<file path="src/rtl/alu_exec_stage.sv">
// Execute stage: accepts one op per valid/ready handshake, dispatches to the
// 8-bit ALU, and holds the result in a backpressured output slot. MUL takes
// MUL_LATENCY cycles; every other op (including illegal encodings) takes one.
module alu_exec_stage #(
  parameter int unsigned MUL_LATENCY = 2,
  parameter int unsigned TAG_W       = 4
) (
  input  logic             clk,
  input  logic             rst,
  input  logic             in_valid,
  output logic             in_ready,
  input  logic [2:0]       in_op,
  input  logic [7:0]       in_a,
  input  logic [7:0]       in_b,
  input  logic [TAG_W-1:0] in_tag,
  output logic             out_valid,
  input  logic             out_ready,
  output logic [7:0]       out_result,
  output logic [TAG_W-1:0] out_tag,
  output logic             out_zero,
  output logic             out_err,
  output logic [15:0]      op_count
);

  localparam logic [2:0] OpAdd = 3'b000;
  localparam logic [2:0] OpSub = 3'b001;
  localparam logic [2:0] OpMul = 3'b010;
  localparam logic [2:0] OpAnd = 3'b011;
  localparam logic [2:0] OpOr  = 3'b100;
  localparam logic [2:0] OpXor = 3'b101;

  // Counter preload; a latency of 1 never enters the wait state.
  localparam logic [3:0] MulCntInit = 4'(MUL_LATENCY - 1);
  localparam bit         MulMulti   = (MUL_LATENCY > 1);

  typedef enum logic [0:0] {StIdle, StMulWait} state_e;

  state_e             r_state, w_state_next;
  logic [3:0]         r_cnt, w_cnt_next;
  logic [7:0]         r_mul_a, r_mul_b;
  logic [TAG_W-1:0]   r_mul_tag;

  logic               r_out_valid;
  logic [7:0]         r_out_result;
  logic [TAG_W-1:0]   r_out_tag;
  logic               r_out_zero;
  logic               r_out_err;
  logic [15:0]        r_op_count;

  logic               w_slot_free;
  logic               w_accept;
  logic               w_out_hs;
  logic               w_mul_start;
  logic               w_load;
  logic [7:0]         w_load_result;
  logic [TAG_W-1:0]   w_load_tag;
  logic               w_load_err;
  logic               w_load_zero;
  logic [7:0]         w_alu_result;
  logic               w_alu_err;
  logic [15:0]        w_in_prod;
  logic [15:0]        w_mul_prod;

  assign w_slot_free = !r_out_valid || out_ready;
  assign in_ready    = !rst && (r_state == StIdle) && w_slot_free;
  assign w_accept    = in_valid && in_ready;
  assign w_out_hs    = r_out_valid && out_ready;
  assign w_in_prod   = in_a * in_b;
  assign w_mul_prod  = r_mul_a * r_mul_b;
  assign w_load_zero = !w_load_err && (w_load_result == 8'h00);

  // Single-cycle ALU on the incoming operands; high product/carry bits drop.
  always_comb begin
    w_alu_result = 8'h00;
    w_alu_err    = 1'b0;
    case (in_op)
      OpAdd:   w_alu_result = in_a + in_b;
      OpSub:   w_alu_result = in_a - in_b;
      OpMul:   w_alu_result = w_in_prod[7:0];
      OpAnd:   w_alu_result = in_a & in_b;
      OpOr:    w_alu_result = in_a | in_b;
      OpXor:   w_alu_result = in_a ^ in_b;
      default: w_alu_err    = 1'b1;
    endcase
  end

  // FSM next state, MUL countdown and output-slot load selection.
  always_comb begin
    w_state_next  = r_state;
    w_cnt_next    = r_cnt;
    w_mul_start   = 1'b0;
    w_load        = 1'b0;
    w_load_result = 8'h00;
    w_load_tag    = '0;
    w_load_err    = 1'b0;
    unique case (r_state)
      StIdle: begin
        if (w_accept) begin
          if ((in_op == OpMul) && MulMulti) begin
            w_mul_start  = 1'b1;
            w_cnt_next   = MulCntInit;
            w_state_next = StMulWait;
          end else begin
            w_load        = 1'b1;
            w_load_result = w_alu_result;
            w_load_tag    = in_tag;
            w_load_err    = w_alu_err;
          end
        end
      end
      StMulWait: begin
        if (r_cnt != 4'd0) begin
          w_cnt_next = r_cnt - 4'd1;
        end else if (w_slot_free) begin
          w_load        = 1'b1;
          w_load_result = w_mul_prod[7:0];
          w_load_tag    = r_mul_tag;
          w_state_next  = StIdle;
        end
      end
      default: w_state_next = StIdle;
    endcase
  end

  // FSM state, MUL operand latch and countdown.
  always_ff @(posedge clk) begin
    if (rst) begin
      r_state   <= StIdle;
      r_cnt     <= 4'd0;
      r_mul_a   <= 8'h00;
      r_mul_b   <= 8'h00;
      r_mul_tag <= '0;
    end else begin
      r_state <= w_state_next;
      r_cnt   <= w_cnt_next;
      if (w_mul_start) begin
        r_mul_a   <= in_a;
        r_mul_b   <= in_b;
        r_mul_tag <= in_tag;
      end
    end
  end

  // Output slot: a new load wins over a handshake clear; fields hold otherwise.
  always_ff @(posedge clk) begin
    if (rst) begin
      r_out_valid  <= 1'b0;
      r_out_result <= 8'h00;
      r_out_tag    <= '0;
      r_out_zero   <= 1'b0;
      r_out_err    <= 1'b0;
    end else if (w_load) begin
      r_out_valid  <= 1'b1;
      r_out_result <= w_load_result;
      r_out_tag    <= w_load_tag;
      r_out_zero   <= w_load_zero;
      r_out_err    <= w_load_err;
    end else if (w_out_hs) begin
      r_out_valid <= 1'b0;
    end
  end

  // Saturating count of output handshakes.
  always_ff @(posedge clk) begin
    if (rst) begin
      r_op_count <= 16'h0000;
    end else if (w_out_hs && (r_op_count != 16'hFFFF)) begin
      r_op_count <= r_op_count + 16'd1;
    end
  end

  assign out_valid  = r_out_valid;
  assign out_result = r_out_result;
  assign out_tag    = r_out_tag;
  assign out_zero   = r_out_zero;
  assign out_err    = r_out_err;
  assign op_count   = r_op_count;

endmodule

</file>
<file path="config.mk">
export PLATFORM = ihp-sg13g2
export DESIGN_NAME = alu_exec_stage
export DESIGN_NICKNAME = d
export VERILOG_FILES = /design/src/rtl/alu_exec_stage.sv
export SDC_FILE = /design/constraint.sdc
export NUM_CORES = 1
export LEC_CHECK = 0
export BUFFER_PORTS_ARGS = -buffer_cell sg13g2_buf_2
export CAP_MARGIN = 20
export CELL_PAD_IN_SITES_DETAIL_PLACEMENT = 1
export CELL_PAD_IN_SITES_GLOBAL_PLACEMENT = 1
export CORE_MARGIN = 22
export CORE_UTILIZATION = 50
export CTS_CLUSTER_DIAMETER = 200
export DETAILED_ROUTE_END_ITERATION = 8
export PLACE_DENSITY_LB_ADDON = 0.15
export REMOVE_ABC_BUFFERS = 1
export SYNTH_ARGS = -nofsm -noshare
export SYNTH_HDL_FRONTEND = slang
export SYNTH_SLANG_ARGS = --single-unit
</file>
<file path="constraint.sdc">
create_clock -name clk -period 4.1 [get_ports clk]
set_input_delay 0.205 -clock clk [delete_from_list [all_inputs] [get_ports clk]]
set_output_delay 0.205 -clock clk [all_outputs]
set_load 0.01 [all_outputs]
</file>
# [Word-level counts from Yosys, hierarchy flattened]
# Cells that the tools add are included.
[op_classes] n_eq_ne=9 n_mux=32 mul=1 reduce_logical=16 bitwise=4 addsub=4
[op_table] op="$pmux 8 s5" n=1
[op_table] op="$mux 8" n=4
[op_table] op="$mux 4" n=7
[op_table] op="$add 16x1->16 const B" n=1
[op_table] op="$ne 16x16->1 const B" n=1
[op_table] op="$pmux 4 s2" n=2
[op_table] op="$pmux 8 s2" n=1
[op_table] op="$mux 1" n=15
[op_table] op="$add 8x8->8" n=1
[op_table] op="$and 8x8->8" n=1
[op_table] op="$logic_not 8->1" n=1
[op_table] op="$mul 8x8->8" n=1
[op_table] op="$or 8x8->8" n=1
[op_table] op="$sub 8x8->8" n=1
[op_table] op="$xor 8x8->8" n=1
[op_table] op="$eq 3x2->1 const B" n=2
[op_table] op="$eq 3x3->1 const B" n=2
[op_table] op="$logic_and 1x1->1" n=6
[op_table] op="$reduce_or 6->1" n=1
[op_table] op="$ne 2x1->1 const B" n=2
[op_table] op="$pmux 1 s2" n=2
[op_table] op="$reduce_bool 4->1" n=1
[op_table] op="$sub 4x1->4 const B" n=1
[op_table] op="$eq 3x1->1 const B" n=1
[op_table] op="other kinds (7)" n=9
[totals] ff_bits=56 out_inout_bits=32

# [Logic depth before layout (Yosys ltp)]
# Gate-level depths: netlist of run 1.
[depth] ltp_word=8 mapped_depth=13 depth_no_buf=11

# [Least setup slack after synthesis of run 1]
# No wires, ideal clock.
[synth_timing] path_type="input-to-reg" from="in in_op[1]" to="reg r_out_zero, in the netlist out_zero" required_ps=3971 slack_ps=2360 path_stages=12 arrival_time_ps=1611 setup_time_ps=129 cell_sequence="buf_16 > nor2_2 > buf_8 > and3_1 > a221oi_1 > a221oi_1 > a21oi_2 > xnor2_1 > a221oi_1 > and4_1 > nand4_1 > o21ai_1"
[synth_between] elab_chain_cells=8 word_cells_on_any_way=21
[synth_rtl] element="start: declaration" line="12" source="input logic [2:0] in_op,"
[synth_rtl] element="parallel branches: the longest is 8 deep, another holds $pmux 8 s5"
[synth_rtl] element="end signal: assignment" line="156" source="r_out_zero <= w_load_zero;"
[synth_rtl] element="end: declaration" line="46" source="logic r_out_zero;"
# Parallel ways; which one is timed is not known.
# A chain may end at the register's enable or synchronous reset.

# [Final worst setup path of run 1]
[layout_timing] from="reg r_mul_a[0]" to="reg r_out_zero, in the netlist out_zero"
[layout_between] elab_chain_cells=6
[layout_rtl] element="start: declaration" line="40" source="logic [7:0] r_mul_a, r_mul_b;"
[layout_rtl] element="start signal: assignment" line="137" source="r_mul_a <= in_a;"
[layout_rtl] element="$mul 8x8->8" line="69" source="assign w_mul_prod = r_mul_a * r_mul_b;"
[layout_rtl] element="$mux 8" line="114" source="end else if (w_slot_free) begin"
[layout_rtl] element="$mux 8" line="112" source="if (r_cnt != 4'd0) begin"
[layout_rtl] element="$pmux 8 s2" line="96" source="unique case (r_state)"
[layout_rtl] element="$logic_not 8->1" line="70" source="assign w_load_zero = !w_load_err && (w_load_result == 8'h00);"
[layout_rtl] element="$logic_and 1x1->1" line="70"
# Every way passes these cells.

==> results of run 1 <==
## state kept, by name, indices dropped and copies added, names as in the netlist
register and count:
out_err 1, r_mul_tag 4, r_state 1, out_result 8, r_mul_a 8, out_zero 1
op_count 16, out_tag 4, out_valid 1, r_cnt 4, r_mul_b 8
## stage by stage
step	instance area [um2]	instances	util	hold slack (ns)
2_1_floorplan	7949	609	-	0.2577
3_3_place_gp	8751	705	0.5515	0.2794
3_5_place_dp	8751	705	0.5515	0.2839
4_1_cts	8881	714	0.5597	0.1195
5_1_grt	8881	714	0.5597	0.1179
6_report	8881	714	0.5597	0.1392
## critical path, cell delays in order (launching register included)
cell,delay (ns)
dfrbpq_1,0.25
buf_1,0.17
nand2_2,0.08
o21ai_1,0.28
xnor2_1,0.20
nand3_1,0.23
nand2_1,0.09
xnor2_1,0.18
nand2_1,0.09
xnor2_1,0.12
mux2_1,0.17
nand4_1,0.11
o21ai_1,0.09
## power breakdown
| group | internal, mW | switching (mW) |
|---|---|---|
| clock network | 0.0814 | 0.126 |
| logic | 0.0461 | 0.0781 |
| registers | 0.748 | 0.00485 |
## worst min-delay path by stage
stage,end,cells past startpoint
3_3_place_gp,out_zero,2
6_report,r_mul_tag[0],3
3_5_place_dp,out_zero,2
5_1_grt,r_mul_tag[0],3
4_1_cts,r_mul_tag[0],3
2_1_floorplan,out_err,1
## cell usage in the layout (no fill, tap or decap)
cell type	instances
nand2_1	115
a21oi_1	62
buf_2	58
dfrbpq_1	56
tiehi	56
xnor2_1	47
nor2_1	42
o21ai_1	39
buf_1	38
nand3_1	27
xor2_1	25
a22oi_1	21
nand2b_1	15
and2_1	15
inv_1	14
nor2b_1	12
buf_4	9
nand4_1	8
nor3_1	7
a221oi_1	7
a21o_1	6
or2_1	6
and3_1	5
nand3b_1	5
nor4_1	3
nand2_2	3
mux2_1	3
and4_1	3
a21oi_2	2
or2_2	1
nor2_2	1
or4_1	1
nor3_2	1
or3_1	1
## final cells by class
cell class | instances | area (um2) | area share
inverter | 14 | 76.20 | 0.008580
tie | 56 | 406.4 | 0.04576
multi-input combinational | 483 | 4723 | 0.5318
sequential | 56 | 2743 | 0.3089
clock buffer | 9 | 130.6 | 0.01471
timing repair buffer | 96 | 802.0 | 0.09030
## layer usage
metal / wire length [um] / up-vias / global-route usage
Metal1: - / 2234 / -
Metal2: 10490 / 2068 / 0.2361
Metal3: 7513 / 79 / 0.1245
Metal4: 423 / 0 / 0.0007908
Metal5: 0 / - / 0
## cells by family (layout without fill, tap and decap cells)
logic type	after synthesis	in the layout	share of synthesized area
simple gates	271	271	0.2791
compound gates	137	137	0.1660
xor+xnor	72	72	0.1284
buf+inv	57	119	0.08202
flops	56	56	0.3370
mux	3	3	0.006687
other cells	1	56	0.0008916
==> qor.yml, run 1 <==
detailed_routing:
  drc: 0
  vias: 4381
  drt_iter0_drc: 203
  wl_um: 18430
  viasPerCell: 6.136
  dr.pass1.iters: 4
  ant_nets: 0
  wl_per_cell_um: 25.81
setup_path:
  crit_path_end_kind: "flip-flop"
  worstReg2RegStart: "r_mul_a[0]"
  rr_worst_depth: 12
  cp_max_fo: 5
  r2r_setup_slack_ns: 1.90
  endpoint: "out_zero"
  critPathKind: "flip-flop to flip-flop"
  cp-startpoint: "r_mul_a[0]"
  cp-start-kind: "flip-flop"
  arrival_ns: 2.31
  r2r-end: "out_zero"
  critical_path_required_ns: 4.21
yosys:
  ys_types: 36
  ys_top_cells_by_area: "dfrbpq_1, nand2_1, xnor2_1"
  yosysTopAreaCellShare: 0.3370
  mappedNetlistArea_um2: 8141
  synth_most_common_cell: "nand2_1"
  yosys.area.top_type: "dfrbpq_1"
  yosysWarnings: 1
  synth_common_cells: "nand2_1, a21oi_1, dfrbpq_1"
  synthFlopType: "dfrbpq_1"
  synth_cells: 597
  avgSynthCellArea_um2: 13.64
  synth_seq_area_share: 0.3370
  ys_seq_elements: 56
clocking:
  cts_tree: "built"
  cts_sinks: 56
  cts.repair.resized: 0
  cts_buffers: 9
  cts-root-buf: "buf_4"
  clockBufferDepth: 2
  clock_latency_ns: 0.25
  cts.htree.levels: 3
  path_clk_slew_ns: 0.05
  cts_hold_buf: 0
  cts_setup_buffers: 0
sta:
  max_freq_mhz: 455.4
  finClkSkew_ns: 0.009925
  slew_violations: 0
  final_hold_viol_count: 0
  layout_setup_ws_ns: 1.904
  setup_viol: 0
  worst_slew_pin_slew_ns: 0.3278
  grt_setup_unrepaired: "no"
  setup_tns_ns: 0
  drv_fanout: 0
  relSlewSlack: 0.8693
  fin_crit_sh: 0.5356
  fin_crit_ns: 2.196
place:
  dp_hpwl_um: 14820
  place.port_buffers: 58
  gp_routability_congestion: 0.5085
  dp_worst_setup_slack_ns: 1.948
final_layout:
  area_delta_synth_final_pct: 9.093
  final_nets: 743
  antennaDiodeCount: 0
  fill_cells: 1186
  drive_above_1_share: 0.1050
global_route:
  grt_max_degree: 9
  grt_pass1_wl_um: 29300
  grt_usage: 0.08687
  grt_pass1_vias: 4472
  grt-ovfl-total: 0
  antenna_found_initial: 0
die:
  dieArea_um2: 29450
  die_x_um: 171.6
  io_pins: 59
  core_area_um2: 15870
  fp.dieH_um: 171.6
  initial_core_util: 0.5131
  taps: 0
  rows: 33
pwr:
  p_leak_nw: 392.2
  power.density_nw_per_um2: 122.2
  ir_drop_uv: 1657
  finalPower_mw: 1.085
worst_hold_path:
  hold_start: "in_tag[0]"
  worstHoldPathType: "primary input to flip-flop"
outcome:
  status: "finished clean"
run:
  cap_violations: 0
Power figures use the tool's default switching activity.
==> run 2, diff against run 1 <==
--- a/config.mk
+++ b/config.mk
@@ -5,12 +5,13 @@
 export SDC_FILE = /design/constraint.sdc
 export NUM_CORES = 1
 export LEC_CHECK = 0
+export ABC_AREA = 1
 export BUFFER_PORTS_ARGS = -buffer_cell sg13g2_buf_2
 export CAP_MARGIN = 20
 export CELL_PAD_IN_SITES_DETAIL_PLACEMENT = 1
 export CELL_PAD_IN_SITES_GLOBAL_PLACEMENT = 1
 export CORE_MARGIN = 22
-export CORE_UTILIZATION = 50
+export CORE_UTILIZATION = 41
 export CTS_CLUSTER_DIAMETER = 200
 export DETAILED_ROUTE_END_ITERATION = 8
 export PLACE_DENSITY_LB_ADDON = 0.15
==> constraint.sdc (replaced) <==
create_clock -name clk -period 2 [get_ports clk]
set_input_delay 0.1 -clock clk [delete_from_list [all_inputs] [get_ports clk]]
set_output_delay 0.1 -clock clk [all_outputs]
set_load 0.01 [all_outputs]
==> qor.yml, run 2 <==
die:
  die_x_um: 184.3
  core_area_um2: 19070
  taps: 0
  dieArea_um2: 33980
  io_pins: 59
  initial_core_util: 0.4234
  rows: 36
  fp.dieH_um: 184.3
yosys:
  yosysTopAreaCellShare: 0.3397
  synth_common_cells: "nand2_1, inv_1, nand3_1"
  yosys.area.top_type: "dfrbpq_1"
  synth_most_common_cell: "nand2_1"
  mappedNetlistArea_um2: 8076
  ys_seq_elements: 56
  ys_types: 30
  ys_top_cells_by_area: "dfrbpq_1, nand2_1, nand3_1"
  synthFlopType: "dfrbpq_1"
  synth_cells: 667
  avgSynthCellArea_um2: 12.11
  synth_seq_area_share: 0.3397
  yosysWarnings: 1
clocking:
  clock_latency_ns: 0.18
  path_clk_slew_ns: 0.04
  cts_sinks: 56
  cts-root-buf: "buf_8"
  cts_buffers: 9
  cts_tree: "built"
  cts.htree.levels: 3
  cts_hold_buf: 0
  clockBufferDepth: 2
final_layout:
  antennaDiodeCount: 0
  fin_area_um2: 9393
  area_delta_synth_final_pct: 16.31
  final_cell_mix: "nand2_1, inv_1, nand3_1"
  final_nets: 849
  final_common_cell: "nand2_1"
  stdcell_count: 820
  fill_cells: 1504
  largest_reg_flops: 16
  final_util: 0.4925
  drive_above_1_share: 0.1780
pwr:
  sw_frac_of_total: 0.1888
  p_int_mw: 1.967
  ir_drop_uv: 7903
  p_clk_frac: 0.257
  power_frac_comb: 0.100
  seqPwrFrac: 0.643
  p_leak_nw: 545.9
  power.density_nw_per_um2: 258.2
  p_sw_uw: 457.8
detailed_routing:
  dr.pass1.iters: 4
  ant_nets: 0
  drt_iter0_drc: 187
  drc: 0
  viasPerCell: 5.499
  vias: 4509
  wl_um: 18650
  wl_per_cell_um: 22.74
sta:
  setup_viol: 0
  fin_crit_ns: 1.946
  slew_violations: 0
  grt_setup_unrepaired: "yes"
  max_freq_mhz: 514.0
  worst_slew_pin_slew_ns: 0.2304
  layout_setup_ws_ns: 0.05438
  relSlewSlack: 0.9081
  hold_ws_ns: 0.1373
  fin_crit_sh: 0.9728
  final_hold_viol_count: 0
  finClkSkew_ns: 0.005002
  drv_fanout: 0
global_route:
  grt_pass1_wl_um: 29550
  antenna_found_initial: 0
  grt_pass1_vias: 4709
  grt_usage: 0.07432
  grt-ovfl-total: 0
  grt_max_degree: 9
setup_path:
  crit_path_end_kind: "flip-flop"
  critical-path-top-delay-family: "simple AND/OR/NAND/NOR gates"
  cp-start-kind: "flip-flop"
  path_cells: "nand2_2 -> xnor2_1 -> xnor2_1 -> nand3_1 -> nand3_1 -> nand3_1 -> nand2_2 -> xnor2_1 -> nor2_1 -> nor2_1 -> nand2_2 -> nand2_2 -> nor2_2 -> nand3_1 -> nor2_2 -> nand3_1 -> a21oi_2"
  r2r_setup_slack_ns: 0.05
  critPathKind: "flip-flop to flip-flop"
  crit_buf_inv: 0
  cp_max_fo: 6
  cp_common_cell: "nand3_1"
  cpPeakStageDelay_ns: 0.23
  arrival_ns: 2.01
  slowest_stage: "dfrbpq_2"
  critical_path_required_ns: 2.06
place:
  place_inst: 788
  dp_hpwl_um: 15310
  place_area_um2: 8892
  place.port_buffers: 58
  dp_worst_setup_slack_ns: -0.02572
  gp_routability_congestion: 0.5177
outcome:
  status: "finished clean"
run:
  cap_violations: 0
worst_hold_path:
  worstHoldPathType: "primary input to flip-flop"
-- run 2: cell count changes after synthesis, moves of 11 or more --
cell,previous run,this run
nor3_1,7,23
xnor2_1,47,32
a22oi_1,21,7
and2_1,15,4
nand3_1,27,71
nor2_1,42,64
nand2_1,115,129
xor2_1,25,9
nand2_2,3,26
inv_1,14,93
-- run 2: repair_timing --
item | CTS | global route
setup endpoints to repair | 5 | 18
resized for setup | 2 | 35
pin swaps | 2 | 25
setup buffers | 1 | 22
-- run 2: logic make-up after synthesis --
group,synth area share
compound gates,0.1233
xor+xnor,0.07369
buf+inv,0.1049
flops,0.3397
other cells,0.0008987
simple gates,0.3575
-- run 2: cell type report --
class / count / area (um2) / share of cell area
clock buffers: 9 / 212.3 / 0.02260
inverters: 97 / 540.7 / 0.05756
multi-input cells: 493 / 4574 / 0.4870
flip-flops and latches: 56 / 2763 / 0.2942
tie cells: 56 / 406.4 / 0.04327
repair buffers: 109 / 896.3 / 0.09542
-- run 2: final timing paths --
kind	start	end	depth (start not counted)
worst max-delay path	r_mul_b[3]	out_zero	17
worst min-delay path	in_a[0]	r_mul_a[0]	3
worst max register to register	r_mul_b[3]	out_zero	17
worst min register to register	r_mul_tag[1]	r_mul_tag[1]	2
-- run 2: worst register-to-register path, stage by stage, from the launching register on --
cell and delay [ns]:
dfrbpq_2 0.23, nand2_2 0.11, xnor2_1 0.16, xnor2_1 0.16, nand3_1 0.17, nand3_1 0.12
nand3_1 0.12, nand2_2 0.06, xnor2_1 0.09, nor2_1 0.07, nor2_1 0.06, nand2_2 0.04
nand2_2 0.06, nor2_2 0.05, nand3_1 0.10, nor2_2 0.07, nand3_1 0.09, a21oi_2 0.07
-- run 2: stage by stage --
step,power [mW],TNS (ns)
6_report,2.425,0
5_1_grt,2.514,-0.5617
4_1_cts,2.434,0
3_5_place_dp,1.813,-0.04809
3_3_place_gp,1.805,0
2_1_floorplan,1.713,0
-- run 2: metal layers --
metal,part of all wire,wire [um],GRT usage
Metal5,0,0,0
Metal4,0.023,425,0
Metal3,0.40,7436,0.1088
Metal2,0.58,10790,0.1992
-- run 2: power groups by stage --
stage	combinational, mW	sequential [mW]	clock, mW
after global routing	0.277	1.56	0.676
after detailed placement	0.239	1.57	0
after global placement	0.231	1.57	0
after CTS	0.239	1.56	0.637
after floorplan	0.139	1.57	0
final	0.242	1.56	0.623
==> run 3, diff against run 2 <==
--- a/config.mk
+++ b/config.mk
@@ -6,7 +6,7 @@
 export NUM_CORES = 1
 export LEC_CHECK = 0
 export ABC_AREA = 1
-export BUFFER_PORTS_ARGS = -buffer_cell sg13g2_buf_2
+export BUFFER_PORTS_ARGS = -buffer_cell sg13g2_buf_1
 export CAP_MARGIN = 20
 export CELL_PAD_IN_SITES_DETAIL_PLACEMENT = 1
 export CELL_PAD_IN_SITES_GLOBAL_PLACEMENT = 1
==> qor.yml, run 3 (synthesized netlist as in run 2, its figures left out) <==
final_layout:
  fill_cells: 1499
  final_cell_mix: "nand2_1, buf_1, inv_1"
  antennaDiodeCount: 0
  final_util: 0.4873
  area_delta_synth_final_pct: 15.10
  final_common_cell: "nand2_1"
  largest_reg_flops: 16
  drive_above_1_share: 0.09709
  stdcell_count: 824
  final_nets: 853
worst_hold_path:
  worstHoldPathType: "primary input to flip-flop"
sta:
  fin_crit_sh: 0.9793
  grt_setup_unrepaired: "yes"
  drv_fanout: 0
  relSlewSlack: 0.9086
  setup_tns_ns: 0
  final_hold_viol_count: 0
  max_freq_mhz: 510.6
  finClkSkew_ns: 0.004724
  slew_violations: 0
  setup_viol: 0
  worst_slew_pin_slew_ns: 0.2291
  fin_crit_ns: 1.959
clocking:
  cts_buffers: 9
  cts_tree: "built"
  clock_latency_ns: 0.18
  cts_sinks: 56
  path_clk_slew_ns: 0.03
  cts_hold_buf: 0
  clockBufferDepth: 2
  cts.htree.levels: 3
  cts-root-buf: "buf_8"
place:
  dp_hpwl_um: 15190
  gp_routability_congestion: 0.5184
  place_inst: 790
  place.port_buffers: 58
detailed_routing:
  drc: 0
  vias: 4418
  viasPerCell: 5.362
  wl_per_cell_um: 21.95
  wl_um: 18080
  ant_nets: 0
  drt_iter0_drc: 162
  dr.pass1.iters: 4
global_route:
  grt_max_degree: 9
  grt_pass1_vias: 4522
  grt_pass1_wl_um: 28180
  grt-ovfl-total: 0
  antenna_found_initial: 0
  grt_usage: 0.07129
setup_path:
  cp_max_fo: 6
  arrival_ns: 2.01
  critPathKind: "flip-flop to flip-flop"
  crit_path_end_kind: "flip-flop"
  critical_path_required_ns: 2.05
  cp-start-kind: "flip-flop"
run:
  cap_violations: 0
pwr:
  p_leak_nw: 549.9
  ir_drop_uv: 4357
  power.density_nw_per_um2: 258.4
  finalPower_mw: 2.402
die:
  fp.dieH_um: 184.3
  taps: 0
  initial_core_util: 0.4234
  io_pins: 59
  core_area_um2: 19070
  rows: 36
  dieArea_um2: 33980
  die_x_um: 184.3
outcome:
  status: "finished clean"
## run 3: final cells by class
class	count	area, um2	area share
Inverter	97	538.9	0.05797
Multi-Input combinational cell	493	4547	0.4892
Clock buffer	9	212.3	0.02284
Sequential cell	56	2760	0.2969
Timing Repair Buffer	113	831.0	0.08940
Tie cell	56	406.4	0.04372
## run 3: path summary, 6_finish.rpt
path	end	start	slack, ns	cells past startpoint
max	out_zero	r_mul_b[3]	0.04	20
min	r_mul_tag[3]	in_tag[3]	0.15	3
max reg2reg	out_zero	r_mul_b[3]	0.04	20
min reg2reg	r_cnt[3]	r_cnt[3]	0.29	2
## run 3: critical path: stages (launching register included)
cell and delay (ns):
dfrbpq_2 0.22, nand2_2 0.09, buf_4 0.10, inv_2 0.04, nand2_2 0.06, nand2_2 0.04, nand3_1 0.11, nand3_1 0.11
nand3_1 0.13, nand3_1 0.09, nand2_2 0.07, xnor2_1 0.13, nor2_1 0.08, nor2_1 0.05, nand2_1 0.05, nand2_2 0.06
nor2_2 0.05, nand3_1 0.11, nor2_2 0.08, nand3_1 0.12, a21oi_2 0.07
## run 3: routing by layer
layer / vias up / routed length [um] / GRT usage
Metal2: 1947 / 10390 / 0.1869
Metal3: 39 / 7461 / 0.1068
Metal4: 0 / 235 / 0.0009341
Metal1: 2432 / - / -
Metal5: - / 0 / 0
## run 3: what timing repair did
action / 4_1_cts / 5_1_grt
pin swaps: 2 / 32
setup endpoints to repair: 1 / 18
setup buffers: 3 / 22
resized for setup: 2 / 24
## run 3: per-stage QoR
step | cell area, um2 | worst slack (ns) | hold WS (ns)
floorplan | 8163 | 0.1339 | 0.1499
global placement | 8802 | 0.05939 | 0.2768
detailed placement | 8802 | -0.08827 | 0.2781
CTS | 9048 | 0.004504 | 0.1381
global route | 9295 | -0.1721 | 0.1570
finish | 9295 | 0.04147 | 0.1498
## run 3: report_power, final
part           internal [mW]  switching [mW]  total [mW]
clock network          0.332           0.275       0.607
logic                 0.0788           0.156       0.235
registers               1.55          0.0127        1.56
total                   1.96           0.443        2.40
